`src/rtl/mcoi_link_pkg.sv`:
```
// Shared types and constants for the MCOI link reset sequencer.
package mcoi_link_pkg;

  typedef enum logic [2:0] {
    HOLD      = 3'd0,
    WAIT_LOCK = 3'd1,
    WAIT_LOS  = 3'd2,
    STABLE    = 3'd3,
    RUN       = 3'd4
  } t_link_seq_state;

  localparam int                     LOS_COUNT_W   = 16;
  localparam logic [LOS_COUNT_W-1:0] LOS_COUNT_MAX = 16'hFFFF;

endpackage

```
`src/rtl/mcoi_sync_2ff.sv`:
```
// Generic two-flop synchroniser for a single asynchronous level; resets to 0.
module mcoi_sync_2ff (
  input  logic clk_ik,
  input  logic rst_ir,
  input  logic d_i,
  output logic q_o
);

  logic meta_q;
  logic sync_q;

  always_ff @(posedge clk_ik) begin
    if (rst_ir) begin
      meta_q <= 1'b0;
      sync_q <= 1'b0;
    end else begin
      meta_q <= d_i;
      sync_q <= meta_q;
    end
  end

  assign q_o = sync_q;

endmodule

```
`src/rtl/mcoi_link_reset_sequencer.sv`:
```
// Link reset sequencer: holds link reset until PLL lock and a clean LOS interval, counts LOS drops.
// Build option MCOI_LINK_LOS_COUNTER_EN adds the 16-bit LOS event counter and its clear input.
module mcoi_link_reset_sequencer
  import mcoi_link_pkg::*;
#(
  parameter int LOS_FILTER_CYCLES = 16,
  parameter int HOLD_CYCLES       = 1000,
  parameter int STABLE_CYCLES     = 100000
) (
  input  logic                   clk_ik,
  input  logic                   rst_ir,
  input  logic                   los_i,
  input  logic                   pll_locked_i,
  input  logic                   clear_count_i,
  output logic                   link_reset_o,
  output logic                   ready_o,
  output logic [LOS_COUNT_W-1:0] los_count_o,
  output logic [2:0]             state_o
);

  localparam int FILT_W = $clog2(LOS_FILTER_CYCLES + 1);
  localparam int HOLD_W = $clog2(HOLD_CYCLES + 1);
  localparam int STAB_W = $clog2(STABLE_CYCLES + 1);

  localparam logic [FILT_W-1:0] FILT_MAX  = FILT_W'(LOS_FILTER_CYCLES);
  localparam logic [HOLD_W-1:0] HOLD_LAST = HOLD_W'(HOLD_CYCLES - 1);
  localparam logic [STAB_W-1:0] STAB_LAST = STAB_W'(STABLE_CYCLES - 1);

  logic los_s;
  logic lock_s;
  logic los_f;
  logic los_event;

  t_link_seq_state   state_q, state_d;
  logic [FILT_W-1:0] filt_q, filt_d;
  logic [HOLD_W-1:0] hold_q, hold_d;
  logic [STAB_W-1:0] stab_q, stab_d;
  logic              link_reset_q;
  logic              ready_q;

  mcoi_sync_2ff u_sync_los (
    .clk_ik (clk_ik),
    .rst_ir (rst_ir),
    .d_i    (los_i),
    .q_o    (los_s)
  );

  mcoi_sync_2ff u_sync_lock (
    .clk_ik (clk_ik),
    .rst_ir (rst_ir),
    .d_i    (pll_locked_i),
    .q_o    (lock_s)
  );

  // Glitch filter: saturates at the threshold so los_f stays up for the whole LOS episode.
  assign los_f = (filt_q == FILT_MAX);

  always_comb begin
    filt_d = '0;
    if (los_s) begin
      filt_d = los_f ? filt_q : filt_q + 1'b1;
    end
  end

  always_comb begin
    state_d   = state_q;
    hold_d    = hold_q;
    stab_d    = stab_q;
    los_event = 1'b0;
    case (state_q)
      HOLD: begin
        if (hold_q == HOLD_LAST) state_d = WAIT_LOCK;
        else                     hold_d  = hold_q + 1'b1;
      end
      WAIT_LOCK: begin
        if (lock_s) state_d = WAIT_LOS;
      end
      WAIT_LOS: begin
        if (!lock_s) begin
          state_d = WAIT_LOCK;
        end else if (!los_s) begin
          state_d = STABLE;
          stab_d  = '0;
        end
      end
      STABLE: begin
        if (!lock_s)                state_d = WAIT_LOCK;
        else if (los_s)             state_d = WAIT_LOS;
        else if (stab_q == STAB_LAST) state_d = RUN;
        else                        stab_d  = stab_q + 1'b1;
      end
      RUN: begin
        if (!lock_s || los_f) begin
          state_d   = HOLD;
          hold_d    = '0;
          los_event = los_f;
        end
      end
      default: begin
        state_d = HOLD;
        hold_d  = '0;
      end
    endcase
  end

  always_ff @(posedge clk_ik) begin
    if (rst_ir) begin
      state_q      <= HOLD;
      filt_q       <= '0;
      hold_q       <= '0;
      stab_q       <= '0;
      link_reset_q <= 1'b1;
      ready_q      <= 1'b0;
    end else begin
      state_q      <= state_d;
      filt_q       <= filt_d;
      hold_q       <= hold_d;
      stab_q       <= stab_d;
      link_reset_q <= (state_d != RUN);
      ready_q      <= (state_d == RUN);
    end
  end

  assign link_reset_o = link_reset_q;
  assign ready_o      = ready_q;
  assign state_o      = state_q;

`ifdef MCOI_LINK_LOS_COUNTER_EN
  logic [LOS_COUNT_W-1:0] los_count_q, los_count_d;

  // A clear coinciding with an event leaves exactly that one event counted.
  always_comb begin
    los_count_d = los_count_q;
    if (clear_count_i) begin
      los_count_d = {{(LOS_COUNT_W-1){1'b0}}, los_event};
    end else if (los_event && (los_count_q != LOS_COUNT_MAX)) begin
      los_count_d = los_count_q + 1'b1;
    end
  end

  always_ff @(posedge clk_ik) begin
    if (rst_ir) los_count_q <= '0;
    else        los_count_q <= los_count_d;
  end

  assign los_count_o = los_count_q;
`else
  logic unused_cnt_inputs;
  assign unused_cnt_inputs = clear_count_i ^ los_event;
  assign los_count_o       = '0;
`endif

endmodule

```
`config.mk`:
```
export PLATFORM = ihp-sg13g2
export DESIGN_NAME = mcoi_link_reset_sequencer
export DESIGN_NICKNAME = d
export VERILOG_FILES = /design/src/rtl/mcoi_link_pkg.sv /design/src/rtl/mcoi_sync_2ff.sv /design/src/rtl/mcoi_link_reset_sequencer.sv
export SDC_FILE = /design/constraint.sdc
export NUM_CORES = 1
export LEC_CHECK = 0
export ABC_AREA = 0
export BUFFER_PORTS_ARGS = -buffer_cell sg13g2_buf_4
export CAP_MARGIN = 40
export CELL_PAD_IN_SITES_DETAIL_PLACEMENT = 2
export CELL_PAD_IN_SITES_GLOBAL_PLACEMENT = 2
export CORE_MARGIN = 18
export CORE_UTILIZATION = 35
export CTS_CLUSTER_DIAMETER = 50
export DETAILED_ROUTE_END_ITERATION = 10
export GPL_ROUTABILITY_DRIVEN = 1
export PLACE_DENSITY_LB_ADDON = 0.1
export RECOVER_POWER = 25
export SLEW_MARGIN = 40
export SYNTH_ARGS = -nofsm -noshare
export SYNTH_HDL_FRONTEND = slang
export SYNTH_SLANG_ARGS = --single-unit
```
`constraint.sdc`:
```
create_clock -name clk_ik -period 1.1 [get_ports clk_ik]
set_input_delay 0 -clock clk_ik [delete_from_list [all_inputs] [get_ports clk_ik]]
set_output_delay 0 -clock clk_ik [all_outputs]
set_load 0.005 [all_outputs]
```
`ihp-sg13g2_excerpts/config.mk`:
```
# Some lines of ihp-sg13g2/config.mk
# A value set with ?= is a default, which the design's own settings replace.
export DONT_USE_CELLS += \
sg13g2_lgcp_1 \
sg13g2_sighold \
sg13g2_slgcp_1 \
sg13g2_dfrbp_2
export MIN_ROUTING_LAYER    ?= Metal2
export MAX_ROUTING_LAYER    ?= Metal5
```
`ihp-sg13g2_excerpts/tech.lef`:
```
# Some lines of ihp-sg13g2/lef/sg13g2_tech.lef
LAYER Metal2
  TYPE ROUTING ;
  DIRECTION VERTICAL ;
  PITCH 0.48 ;
  WIDTH 0.20 ;
END Metal2
LAYER Metal3
  TYPE ROUTING ;
  DIRECTION HORIZONTAL ;
  PITCH 0.42 ;
  WIDTH 0.20 ;
END Metal3
LAYER Metal4
  TYPE ROUTING ;
  DIRECTION VERTICAL ;
  PITCH 0.48 ;
  WIDTH 0.20 ;
END Metal4
LAYER Metal5
  TYPE ROUTING ;
  DIRECTION HORIZONTAL ;
  PITCH 0.42 ;
  WIDTH 0.20 ;
END Metal5
# Some lines of ihp-sg13g2/lef/sg13g2_stdcell.lef
SITE CoreSite
  CLASS CORE ;
  SIZE 0.48 BY 3.78 ;
END CoreSite
```
`ihp-sg13g2_excerpts/setRC.tcl`:
```
# Some lines of ihp-sg13g2/setRC.tcl
# kohm/um and pF/um, for estimates until the routed wires are extracted.
set_layer_rc -layer Metal2 -resistance 2.53519E-03 -capacitance 1.69121E-04
set_layer_rc -layer Metal3 -resistance 1.54329E-03 -capacitance 1.82832E-04
set_layer_rc -layer Metal4 -resistance 6.31424E-04 -capacitance 1.66454E-04
set_layer_rc -layer Metal5 -resistance 6.84051E-04 -capacitance 8.57431E-05
set_wire_rc -signal -resistance 2.07259E-03 -capacitance 1.73072E-04
set_wire_rc -clock -resistance 2.48603E-03 -capacitance 1.44812E-04
```
`ihp-sg13g2_excerpts/cells.lib`:
```
/* An excerpt, not the whole library; the values are those that the flow read. It holds, for a
   selection of cell families, the type with the most total area after synthesis (run 1). It also
   covers part of the worst setup path after layout (run 1). Some of that path's arcs have their
   delay table, in full. Everything else is left out. */
/* ihp-sg13g2/lib/sg13g2_stdcell_typ_1p20V_25C.lib */
library (sg13g2_stdcell_typ_1p20V_25C) {
  delay_model : table_lookup;
  capacitive_load_unit (1,pf);
  leakage_power_unit : "1pW";
  time_unit : "1ns";
  voltage_unit : "1V";
  input_threshold_pct_fall : 50;
  input_threshold_pct_rise : 50;
  nom_temperature : 25;
  nom_voltage : 1.2;
  output_threshold_pct_fall : 50;
  output_threshold_pct_rise : 50;
  slew_lower_threshold_pct_fall : 20;
  slew_lower_threshold_pct_rise : 20;
  slew_upper_threshold_pct_fall : 80;
  slew_upper_threshold_pct_rise : 80;
  operating_conditions (sg13g2_stdcell_typ_1p20V_25C) {
    process : 1;
    temperature : 25;
    voltage : 1.2;
  }
  lu_table_template (TIMING_DELAY_7x7ds1) {
    variable_1 : input_net_transition;
    variable_2 : total_output_net_capacitance;
  }
  cell (sg13g2_buf_1) {
    area : 7.2576;
    cell_leakage_power : 110.317;
    pin (X) {
      direction : "output";
      function : "A";
    }
    pin (A) {
      direction : "input";
      capacitance : 0.00226339;
    }
  }
  cell (sg13g2_buf_4) {
    area : 14.5152;
    pin (X) {
      direction : "output";
      function : "A";
      timing () {
        related_pin : "A";
        timing_sense : positive_unate;
        timing_type : combinational;
        cell_fall (TIMING_DELAY_7x7ds1) {
          index_1 ("0.0186, 0.0966, 0.174, 0.3294, 0.6408, 1.263, 2.5074");
          index_2 ("0.001, 0.0936, 0.156, 0.2592, 0.432, 0.72, 1.2");
          values ( \
            "0.0624446, 0.126646, 0.162059, 0.219971, 0.3164, 0.47678, 0.744084", \
            "0.0998451, 0.165055, 0.200625, 0.258456, 0.354944, 0.515315, 0.782426", \
            "0.124525, 0.191821, 0.227359, 0.285247, 0.381483, 0.541902, 0.809068", \
            "0.159644, 0.231784, 0.267445, 0.325087, 0.421314, 0.581694, 0.848629", \
            "0.206049, 0.287523, 0.324136, 0.381138, 0.476863, 0.636349, 0.903047", \
            "0.260422, 0.356317, 0.393672, 0.451581, 0.546171, 0.704788, 0.970741", \
            "0.316414, 0.433542, 0.476436, 0.536923, 0.632485, 0.792146, 1.05667" \
          );
        }
      }
    }
    pin (A) {
      direction : "input";
      capacitance : 0.00370215;
    }
  }
  cell (sg13g2_dfrbpq_1) {
    area : 48.9888;
    cell_leakage_power : 510.516;
    pin (Q) {
      direction : "output";
      function : "IQ";
    }
    pin (CLK) {
      direction : "input";
      capacitance : 0.00276968;
    }
    pin (D) {
      direction : "input";
      capacitance : 0.00141962;
    }
    pin (RESET_B) {
      direction : "input";
      capacitance : 0.00508666;
    }
    ff (IQ,IQN) {
      clear : "RESET_B'";
      clocked_on : "CLK";
      next_state : "D";
    }
  }
  cell (sg13g2_dfrbpq_2) {
    area : 50.8032;
    pin (Q) {
      direction : "output";
      function : "IQ";
      timing () {
        related_pin : "CLK";
        timing_sense : non_unate;
        timing_type : rising_edge;
        cell_fall (TIMING_DELAY_7x7ds1) {
          index_1 ("0.0186, 0.0966, 0.174, 0.3294, 0.6408, 1.263, 2.5074");
          index_2 ("0.001, 0.0468, 0.078, 0.1296, 0.216, 0.36, 0.6");
          values ( \
            "0.166796, 0.229169, 0.264228, 0.321604, 0.417295, 0.576601, 0.841756", \
            "0.204373, 0.266674, 0.301771, 0.359087, 0.454836, 0.614001, 0.879566", \
            "0.229688, 0.291984, 0.327085, 0.384473, 0.480137, 0.639458, 0.904642", \
            "0.266348, 0.328652, 0.363775, 0.42114, 0.516847, 0.676008, 0.941281", \
            "0.317347, 0.379652, 0.414753, 0.472102, 0.567793, 0.727, 0.992259", \
            "0.386113, 0.448498, 0.483598, 0.540978, 0.636648, 0.795895, 1.06114", \
            "0.47277, 0.535037, 0.570129, 0.627507, 0.723248, 0.882508, 1.14765" \
          );
        }
      }
    }
    pin (CLK) {
      direction : "input";
      capacitance : 0.00277906;
    }
    pin (D) {
      direction : "input";
      capacitance : 0.00142328;
    }
    pin (RESET_B) {
      direction : "input";
      capacitance : 0.00513072;
    }
    ff (IQ,IQN) {
      clear : "RESET_B'";
      clocked_on : "CLK";
      next_state : "D";
    }
  }
  cell (sg13g2_nor2_1) {
    area : 7.2576;
    cell_leakage_power : 82.9235;
    pin (Y) {
      direction : "output";
      function : "!(A+B)";
      timing () {
        related_pin : "A";
        timing_sense : negative_unate;
        timing_type : combinational;
        cell_rise (TIMING_DELAY_7x7ds1) {
          index_1 ("0.0186, 0.0966, 0.174, 0.3294, 0.6408, 1.263, 2.5074");
          index_2 ("0.001, 0.0234, 0.039, 0.0648, 0.108, 0.18, 0.3");
          values ( \
            "0.0419479, 0.172917, 0.262696, 0.410879, 0.65908, 1.07259, 1.76256", \
            "0.0656106, 0.20404, 0.294121, 0.442904, 0.691418, 1.10509, 1.79543", \
            "0.078468, 0.231196, 0.322426, 0.471306, 0.720053, 1.13415, 1.82326", \
            "0.0942048, 0.278964, 0.376611, 0.528871, 0.778382, 1.19248, 1.88214", \
            "0.113173, 0.354733, 0.468592, 0.635964, 0.89528, 1.31255, 2.0027", \
            "0.138483, 0.462657, 0.607311, 0.806095, 1.09842, 1.54006, 2.23976", \
            "0.171975, 0.607649, 0.801928, 1.06065, 1.41535, 1.92632, 2.68189" \
          );
        }
      }
    }
    pin (A) {
      direction : "input";
      capacitance : 0.00304068;
    }
    pin (B) {
      direction : "input";
      capacitance : 0.00291906;
    }
  }
  cell (sg13g2_o21ai_1) {
    area : 9.072;
    cell_leakage_power : 126.64;
    pin (Y) {
      direction : "output";
      function : "!((A1+A2)*B1)";
    }
    pin (A1) {
      direction : "input";
      capacitance : 0.00337155;
    }
    pin (A2) {
      direction : "input";
      capacitance : 0.0033406;
    }
    pin (B1) {
      direction : "input";
      capacitance : 0.00320963;
    }
  }
  cell (sg13g2_xnor2_1) {
    area : 14.5152;
    cell_leakage_power : 194.767;
    pin (Y) {
      direction : "output";
      function : "!(A^B)";
    }
    pin (A) {
      direction : "input";
      capacitance : 0.00562179;
    }
    pin (B) {
      direction : "input";
      capacitance : 0.00508831;
    }
  }
}
```
After elaboration in Yosys (flattened, before gate mapping)

Cells that the tools add are included.

Output and inout port bits: 21
Register bits after elaboration: 41

Equality and inequality tests: 16
Add/subtract/negate cells: 3
Reductions and logical operators: 8
Bitwise operators: 2
Mux-type cells: 18

Operators with widths:

| kind                                                  | count |
|---|---|
| two-way mux 17 bit                                    | 5 |
| one-hot mux 17 bit (2 select lines)                   | 1 |
| one-hot mux 10 bit (3 select lines)                   | 1 |
| two-way mux 3 bit                                     | 8 |
| two-way mux 10 bit                                    | 2 |
| adder 17 x 1 -> 17 bit, second input constant         | 1 |
| == test 17 bit, second input constant                 | 1 |
| one-hot mux 3 bit (5 select lines)                    | 1 |
| adder 10 x 1 -> 10 bit, second input constant         | 1 |
| == test 10 bit, second input constant                 | 1 |
| inequality test 2 bit, second input constant          | 5 |
| == test 3 x 2 -> 1 bit, second input constant         | 2 |
| == test 3 bit, second input constant                  | 2 |
| AND reduction 6 bit                                   | 1 |
| adder 5 x 1 -> 5 bit, second input constant           | 1 |
| == test 5 bit, second input constant                  | 1 |
| inequality test 2 x 1 -> 1 bit, second input constant | 2 |
| == test 3 x 1 -> 1 bit, second input constant         | 1 |
| logical NOT 3 bit                                     | 1 |
| inequality test 3 bit, second input constant          | 1 |
| AND reduction 3 bit                                   | 1 |
| OR reduction 3 bit                                    | 1 |
| inverter 1 bit                                        | 2 |
| nonzero test 2 bit                                    | 1 |
| other kinds (3)                                       | 3 |

Depth between registers and ports, before layout

Gate-level depths: netlist (run 1).

Depth in word-level cells: 6
Gate-level depth with buffers: 6

Hierarchy

From an unflattened synthesis (run 1), not the netlist that was laid out.

Cells, all modules: 269
Area total of the unflattened synthesis: 4125.9 um^2

By module, submodules not included:

| module                    | cells an instance | times used | area each (um^2) |
|---|---|---|---|
| mcoi_link_reset_sequencer | 259               | 1          | 3879.1 |
| mcoi_sync_2ff             | 5                 | 2          | 123.4 |

Worst setup path after synthesis (run 1)

No wires, ideal clock.

Path type: register to register
Start: register state_q[0] (netlist: state_o[0])
End: register hold_q[8]
Cell stages (with the launch flop): 7
Setup slack: -0.070 ns
Clock period less this slack: 1.170 ns
Setup time: 0.126 ns
Arrival time: 1.044 ns
Path through: dfrbpq_1 -> buf_8 -> nor3_2 -> and4_2 -> a221oi_1 -> and3_1 -> nor3_2

Cells in the longest elaborated chain, start to end: 4
Elaborated cells on any way between the ends: 11

Ends and longest elaborated chain:

| item                                                                    | line                             | text |
|---|---|---|
| from (decl)                                                             | mcoi_link_reset_sequencer.sv:34  | `t_link_seq_state state_q, state_d;` |
| from (signal assigned)                                                  | mcoi_link_reset_sequencer.sv:115 | `state_q <= state_d;` |
| == test 3 x 2 -> 1 bit / == test 3 x 1 -> 1 bit (equally long branches) | mcoi_link_reset_sequencer.sv:70  | `case (state_q)` |
| OR reduction 3 bit (no line)                                            | -                                |  |
| inverter 1 bit (no line)                                                | -                                |  |
| AND reduction 3 bit (no line)                                           | -                                |  |
| to (signal assigned)                                                    | mcoi_link_reset_sequencer.sv:117 | `hold_q <= hold_d;` |
| to (decl)                                                               | mcoi_link_reset_sequencer.sv:36  | `logic [HOLD_W-1:0] hold_q, hold_d;` |

Several ways; a longest one is shown, not always the timed one.
A chain may end at the register's enable or synchronous reset.

Cells and area after synthesis (run 1), for the excerpt's cell types

Instances and area:

| cell type                     | count | total area (um^2) |
|---|---|---|
| dfrbpq_1                      | 40    | 1959.6 |
| nor2_1                        | 24    | 174.2 |
| buf_1                         | 21    | 152.4 |
| xnor2_1                       | 10    | 145.2 |
| o21ai_1                       | 15    | 136.1 |
| buf_4                         | 1     | 14.5 |
| types not in the excerpt (27) | 132   | 1351.7 |
| all cells                     | 243   | 3933.5 |

Worst setup path after layout (run 1), arc by arc

Loads are pin plus wire capacitance. Wire resistance can move a delay away from a plain table lookup.

Path type: register to register
Clock arrival at the launching flip-flop: 0.2258 ns

Arcs:

| cell type | timing arc | transitions  | wire delay to the input (ns) | input slew (ns) | load capacitance (pF) | cell delay (ns) | output arrival (ns) |
|---|---|---|---|---|---|---|---|
| dfrbpq_2  | CLK to Q   | rise to fall | 0.0000                       | 0.0422          | 0.0218                | 0.2062          | 0.4320 |
| nor2_1    | A to Y     | fall to rise | 0.0002                       | 0.0459          | 0.0183                | 0.1532          | 0.5854 |
| nand4_1   | B to Y     | rise to fall | 0.0002                       | 0.1649          | 0.0058                | 0.1548          | 0.7404 |
| buf_4     | A to X     | fall to fall | 0.0001                       | 0.1123          | 0.0493                | 0.1387          | 0.8792 |
| nor4_1    | C to Y     | fall to rise | 0.0006                       | 0.0531          | 0.0064                | 0.1722          | 1.0520 |
| xnor2_1   | B to Y     | rise to rise | 0.0001                       | 0.1899          | 0.0049                | 0.1370          | 1.1890 |
| nor2_1    | B to Y     | rise to fall | 0.0001                       | 0.0958          | 0.0032                | 0.0504          | 1.2395 |

Arrival time: 1.2395 ns
Required time: 1.2137 ns
Setup slack: -0.0258 ns

==> results of run 1 <==
[synth_stat cells (5+ instances only)]
cell type  number  share of area [%]
or3_1           5                1.6
a21oi_1        14                3.2
xor2_1          5                1.8
nor4_1          7                1.9
o21ai_1        15                3.5
buf_1          21                3.9
nor2_1         24                4.4
inv_1           9                1.2
nor3_1          8                1.8
dfrbpq_1       40                 50
and2_1          7                1.6
nand4_1         7                1.9
nand3_1        14                3.2
a21o_1          5                1.6
nand2_1        14                2.6
xnor2_1        10                3.7
nor2b_1         8                1.8
[critical path: stages, from the launching register on]
cell and delay [ns]:
dfrbpq_2 0.21, nor2_1 0.15, nand4_1 0.15, buf_4 0.14, nor4_1 0.17, xnor2_1 0.14, nor2_1 0.05
[power groups by stage]
stage | combinational [mW] | clock (mW) | sequential [mW]
floorplan | 0.0555 | 0 | 2.01
global placement | 0.0671 | 0 | 2.01
detailed placement | 0.0687 | 0 | 2.01
CTS | 0.0773 | 0.757 | 1.98
global route | 0.0938 | 0.830 | 1.98
finish | 0.0805 | 0.715 | 1.98
[sequential cells by signal (all words and copies together), names as in the netlist]
| name | flops |
|---|---|
| filt_q | 5 |
| hold_q | 10 |
| link_reset_o | 1 |
| ready_o | 1 |
| stab_q | 17 |
| state_o | 2 |
| u_sync_lock.meta_q | 1 |
| u_sync_lock.q_o | 1 |
| u_sync_los.meta_q | 1 |
| u_sync_los.q_o | 1 |
[metrics by stage]
stage / setup WS [ns] / TNS (ns) / cells
CTS: -0.0406 / -0.160 / 364
global placement: -0.0347 / -0.187 / 341
finish: -0.0258 / -0.0812 / 368
detailed placement: -0.0612 / -0.534 / 341
floorplan: -0.0240 / -0.0546 / 297
global route: -0.137 / -1.94 / 368
[cells by family after synthesis]
family | share of synthesized area [%]
buf+inv | 6.55
compound gates | 9.96
other cells | 0.369
simple gates | 27.8
xor+xnor | 5.54
flops | 49.8
[metal layers]
layer,part of all wire (%),up-vias,wire [um],GRT usage (%)
Metal5,0,-,0,0
Metal3,42,12,3500,9.18
Metal2,57,842,4780,15.0
Metal4,0.72,0,60,0
Metal1,-,1049,-,-
[final cells by class]
cell class	count	area, um^2
Fill cell	734	5640
Sequential cell	40	1970
Multi-Input combinational cell	167	1800
Timing Repair Buffer	81	733
Tie cell	56	406
Clock buffer	15	174
Inverter	9	49.0
[how the worst max path moves through the flow]
stage | startpoint | end | slack [ns] | cells past startpoint
floorplan | state_o[0]$_SDFF_PP0_ | hold_q[4]$_SDFFE_PP0P_ | -0.02 | 6
global placement | state_o[1]$_SDFF_PP0_ | stab_q[4]$_SDFFE_PP0P_ | -0.03 | 6
detailed placement | stab_q[1]$_SDFFE_PP0P_ | stab_q[12]$_SDFFE_PP0P_ | -0.06 | 7
CTS | stab_q[0]$_SDFFE_PP0P_ | stab_q[1]$_SDFFE_PP0P_ | -0.04 | 6
global route | stab_q[0]$_SDFFE_PP0P_ | stab_q[10]$_SDFFE_PP0P_ | -0.14 | 7
finish | ready_o$_SDFF_PP0_ | stab_q[14]$_SDFFE_PP0P_ | -0.03 | 6
[timing repair]
action | in CTS | in global routing
pin swaps | 18 | 13
setup endpoints to repair | 24 | 31
setup buffers | 5 | 4
hold buffers | 3 | 0
resized for setup | 11 | 15
endpoints found under the hold margin | 4 | 0
==> reports/results.txt, run 1 <==
Status: finished with violations
Failing checks: setup timing
Clock root buffer: buf_4
Clock buffer depth: 2
Period utilisation layout: 102%
CTS Buf Count: 9
Detailed placement HPWL: 6330 um
Pins over their slew limit: 0
Drt drc: 0
Area grow syn2layout: 30.5%
Total Power: 2.78 mW
Cell Area, Placed: 0.00474 mm^2
Vias in the first global route: 2,106
Area of the mapped netlist: 0.00393 mm^2
Taps Inserted: 0
Clock group share of total power: 25.7%
Global-route wire length before repair: 13,200 um
Unique masters post-synth: 33
Vias/cell: 5.17
Sw Share: 15.0%
Die Y-Extent: 142 um
Sw Pwr: 0.415 mW
Final critical-path required period: 1.13 ns
Total track usage: 5.88%
Post-synthesis sequential area ratio: 49.8%
Share of cells above drive strength 1: 16.3%
Hold Vio Cnt, Final: 0
Design Area, Final: 0.00513 mm^2
P_int: 2.36 mW
Die Area: 0.0202 mm^2
Pre-Repair DR Iteration Count: 4
Synthesis-stage register bit count: 40
Avg Inst Size Synth: 16.2 um^2
Initial core utilization: 36.5%
Peak VDD IR: 6.43 mV
Layout Skew: 0.00493 ns
Nets: 369
Largest net degree at the start of global routing: 9
Final WS setup: -0.0258 ns
Worst Setup Path Type: flip-flop to flip-flop
Reg-to-reg critical path startpoint: ready_o$_SDFF_PP0_
Pleak: 361 nW
Reg power frac: 71.4%
Starting DRT DRC Count: 111
Clock latency on the worst-skew pair: 0.23 ns
WL/cell: 22.7 um
TritonCTS clock tree: built
Initial antenna violation count: 0
CP Data Required Time: 1.21 ns
Number of max-cap violations: 0
Max-fanout violation count: 0
CTS H-tree lvls: 3
Crit path capture type: flip-flop
Routed WL: 8340 um
Vias: 1,903
Synth Warn #: 1
Combinational share of power: 2.9%
Ant diodes: 0
GPL Wtd Cong: 0.451
Rel. slew slack: 89.7%
Congestion Overflow GR: 0
Reg2reg path depth: 6
CTS clk-pin slew, worst paths: 0.05 ns
CTS sink count: 40
Most frequent cells in the layout: 62 x buf_1, 40 x tiehi, 33 x dfrbpq_1
Cell Pwr Density: 541 mW/mm^2
Hold Crit Class: flip-flop to flip-flop
Core region area: 0.0108 mm^2
Ys flop type: dfrbpq_1
PortBufs: 8
Most common cell after layout, fill and taps aside: buf_1
Hold_sp: u_sync_los.meta_q$_SDFF_PP0_
Cell Rows: 27
Critical Path Fanout Max: 8
Startpoint types: flip-flop
Fin util: 47.6%
Die span in x: 142 um
Worst Hold Depth: 1
Least-Margin Pin Slew: 0.258 ns
Arr. time, crit path: 1.24 ns
Remaining antenna violation count: 0
Hold slack: 0.257 ns
RSZ-0062 raised after global routing: true
Maximum clock rate: 888 MHz
Final setup fails: 5
Worst reg-to-reg setup slack: -0.03 ns
Min-Delay Endpoint: u_sync_los.q_o$_SDFF_PP0_
Ports: 26
Gate Count Post-Synth: 243
Reg-to-Reg End: stab_q[14]$_SDFFE_PP0P_
No activity file was read; power rests on OpenSTA's default activity.
==> inputs of run 2 (changes only) <==
- CAP_MARGIN: 40 -> 20
- CORE_UTILIZATION: 35 -> 36
- CTS_BUF_LIST: not set -> sg13g2_buf_8
==> run 2 against run 1 <==
  * The flow still finishes with violations (setup timing)
  * Largest power group unchanged
  * First-iteration DRC count decreased by 20%
  * Power is 12% higher
  * Sequential cell count is the same
  * Critical endpoint is now link_reset_o$_SDFF_PP1_
  * Utilization increased by 1.7 points
  * Maximum frequency down 1.6%
  * Worst hold slack improved by 0.0016 ns
==> reports/results.txt, run 2 (synthesis results as in run 1) <==
Status: finished with violations (unchanged)
Failing checks: setup timing (unchanged)
Hold Vio Cnt, Final: 0 (unchanged)
Number of max-cap violations: 0 (unchanged)
TritonCTS clock tree: built (unchanged)
Pre-Repair DR Iteration Count: 4 (unchanged)
Clock buffer depth: 2 (unchanged)
Design Area, Final: 0.00525 mm^2 (was 0.00513 mm^2)
CTS Buf Count: 9 (unchanged)
Die span in x: 141 um (was 142 um)
Max-fanout violation count: 0 (unchanged)
Worst reg-to-reg setup slack: -0.04 ns (was -0.03 ns)
Nets: 368 (was 369)
GPL Wtd Cong: 0.464 (was 0.451)
Reg power frac: 64.2% (was 71.4%)
Critical Path Fanout Max: 3 (was 8)
CTS sink count: 40 (unchanged)
Fill count: 686 (was 734)
Largest net degree at the start of global routing: 9 (unchanged)
Hold Crit Class: flip-flop to flip-flop (unchanged)
CP Data Required Time: 1.16 ns (was 1.21 ns)
Final critical-path required period: 1.14 ns (was 1.13 ns)
Total track usage: 6.12% (was 5.88%)
Worst Setup Path Type: flip-flop to flip-flop (unchanged)
Hold slack: 0.258 ns (was 0.257 ns)
Routed WL: 8530 um (was 8340 um)
Area grow syn2layout: 33.3% (was 30.5%)
Crit path capture type: flip-flop (unchanged)
Cell Area, Placed: 0.00467 mm^2 (was 0.00474 mm^2)
Vias: 1,897 (was 1,903)
Ant diodes: 0 (unchanged)
Remaining antenna violation count: 0 (unchanged)
Rel. slew slack: 88.1% (was 89.7%)
P_int: 2.63 mW (was 2.36 mW)
Detailed placement HPWL: 6110 um (was 6330 um)
Starting DRT DRC Count: 89 (was 111)
Sw Pwr: 0.480 mW (was 0.415 mW)
Startpoint types: flip-flop (unchanged)
Least-Margin Pin Slew: 0.298 ns (was 0.258 ns)
Routed wire length on Metal3: 3280 um (was 3500 um)
Final Non-Filler Cells: 367 (was 368)
Layout Skew: 0.00499 ns (was 0.00493 ns)
Share of cells above drive strength 1: 16.9% (was 16.3%)
WL/cell: 23.2 um (was 22.7 um)
Maximum clock rate: 874 MHz (was 888 MHz)
Top flop regs: stab_q (17), hold_q (10), filt_q (5) (unchanged)
RSZ-0062 raised after global routing: true (unchanged)
Peak VDD IR: 7.26 mV (was 6.43 mV)
Congestion Overflow GR: 0 (unchanged)
Vias/cell: 5.17 (about the same)
Pleak: 351 nW (was 361 nW)
Initial core utilization: 37.0% (was 36.5%)
Clock group share of total power: 33.3% (was 25.7%)
Initial antenna violation count: 0 (unchanged)
Die Y-Extent: 141 um (was 142 um)
Sw Share: 15.5% (was 15.0%)
Clock latency on the worst-skew pair: 0.18 ns (was 0.23 ns)
Cell Rows: 27 (unchanged)
Pins over their slew limit: 0 (unchanged)
Core region area: 0.0106 mm^2 (was 0.0108 mm^2)
Clock root buffer: buf_8 (was buf_4)
Global-route wire length before repair: 13,400 um (was 13,200 um)
Arr. time, crit path: 1.20 ns (was 1.24 ns)
Drt drc: 0 (unchanged)
Most frequent cells in the layout: 57 x buf_1, 40 x tiehi, 32 x dfrbpq_1 (was 62 x buf_1, 40 x tiehi, 33 x dfrbpq_1)
Vias in the first global route: 2,098 (was 2,106)
PortBufs: 8 (unchanged)
Combinational share of power: 2.5% (was 2.9%)
Largest Register: stab_q (unchanged)
Sum Neg Setup Slack: -0.270 ns (was -0.0812 ns)
CTS clk-pin slew, worst paths: 0.03 ns (was 0.05 ns)
Final WS setup: -0.0446 ns (was -0.0258 ns)
Metal4 routed WL: 86 um (was 60 um)
Ports: 26 (unchanged)
Taps Inserted: 0 (unchanged)
Fin util: 49.3% (was 47.6%)
Die Area: 0.0197 mm^2 (was 0.0202 mm^2)
Most common cell after layout, fill and taps aside: buf_1 (unchanged)
Placed Cells: 334 (was 341)
CTS H-tree lvls: 3 (unchanged)
Final setup fails: 12 (was 5)
Number of flip-flops in the largest register: 17 (unchanged)
Period utilisation layout: 104% (was 102%)
Cell Pwr Density: 592 mW/mm^2 (was 541 mW/mm^2)
Metal2 WL: 5170 um (was 4780 um)
-- run 2: cell type report --
class                   count  area [um^2]  area share (%)
flip-flops and latches     40         1970            37.6
clock inverters             6         32.7           0.623
tie cells                  56          406            7.75
inverters                   9         49.0           0.934
repair buffers             80          748            14.3
clock buffers               9          212            4.05
multi-input cells         167         1820            34.8
-- run 2: timing repair --
| action | 4_1_cts | 5_1_grt |
|---|---|---|
| pin swaps | 14 | 26 |
| resized for setup | 15 | 20 |
| setup buffers | 9 | 6 |
| hold endpoints to repair | 4 | 0 |
| setup endpoints to repair | 23 | 31 |
| hold buffers | 3 | 0 |
-- run 2: final timing paths --
check | startpoint | endpoint | cells after the start
hold / removal | u_sync_los.meta_q$_SDFF_PP0_ | u_sync_los.q_o$_SDFF_PP0_ | 1
setup / recovery | stab_q[8]$_SDFFE_PP0P_ | link_reset_o$_SDFF_PP1_ | 5
hold reg to reg | u_sync_los.meta_q$_SDFF_PP0_ | u_sync_los.q_o$_SDFF_PP0_ | 1
setup reg to reg | stab_q[8]$_SDFFE_PP0P_ | link_reset_o$_SDFF_PP1_ | 5
-- run 2: power by group through the flow --
stage               clock network [mW]  registers, mW  logic, mW
CTS                               1.07           1.99     0.0726
finish                            1.03           1.99     0.0789
global route                      1.14           1.99     0.0920
floorplan                            0           2.01     0.0555
global placement                     0           2.01     0.0629
detailed placement                   0           2.01     0.0639
-- run 2: layer usage --
metal	vias to the layer above	track usage, %	share of wire (%)
Metal1	1053	-	-
Metal2	826	16.8	61
Metal3	18	8.66	38
Metal4	0	0	1.0
Metal5	-	0	0
-- run 2: critical path: stages, from the launching register on --
cell and delay, ns:
dfrbpq_1 0.18, or4_1 0.22, or4_1 0.19, nor3_2 0.13
nand3_1 0.16, a21o_1 0.14
-- run 2: metrics by stage --
| stage | power [mW] | setup slack (ns) |
|---|---|---|
| 2_1_floorplan | 2.06 | -0.0240 |
| 3_3_place_gp | 2.07 | -0.0894 |
| 3_5_place_dp | 2.07 | -0.129 |
| 4_1_cts | 3.14 | -0.0184 |
| 5_1_grt | 3.22 | -0.139 |
| 6_report | 3.11 | -0.0446 |
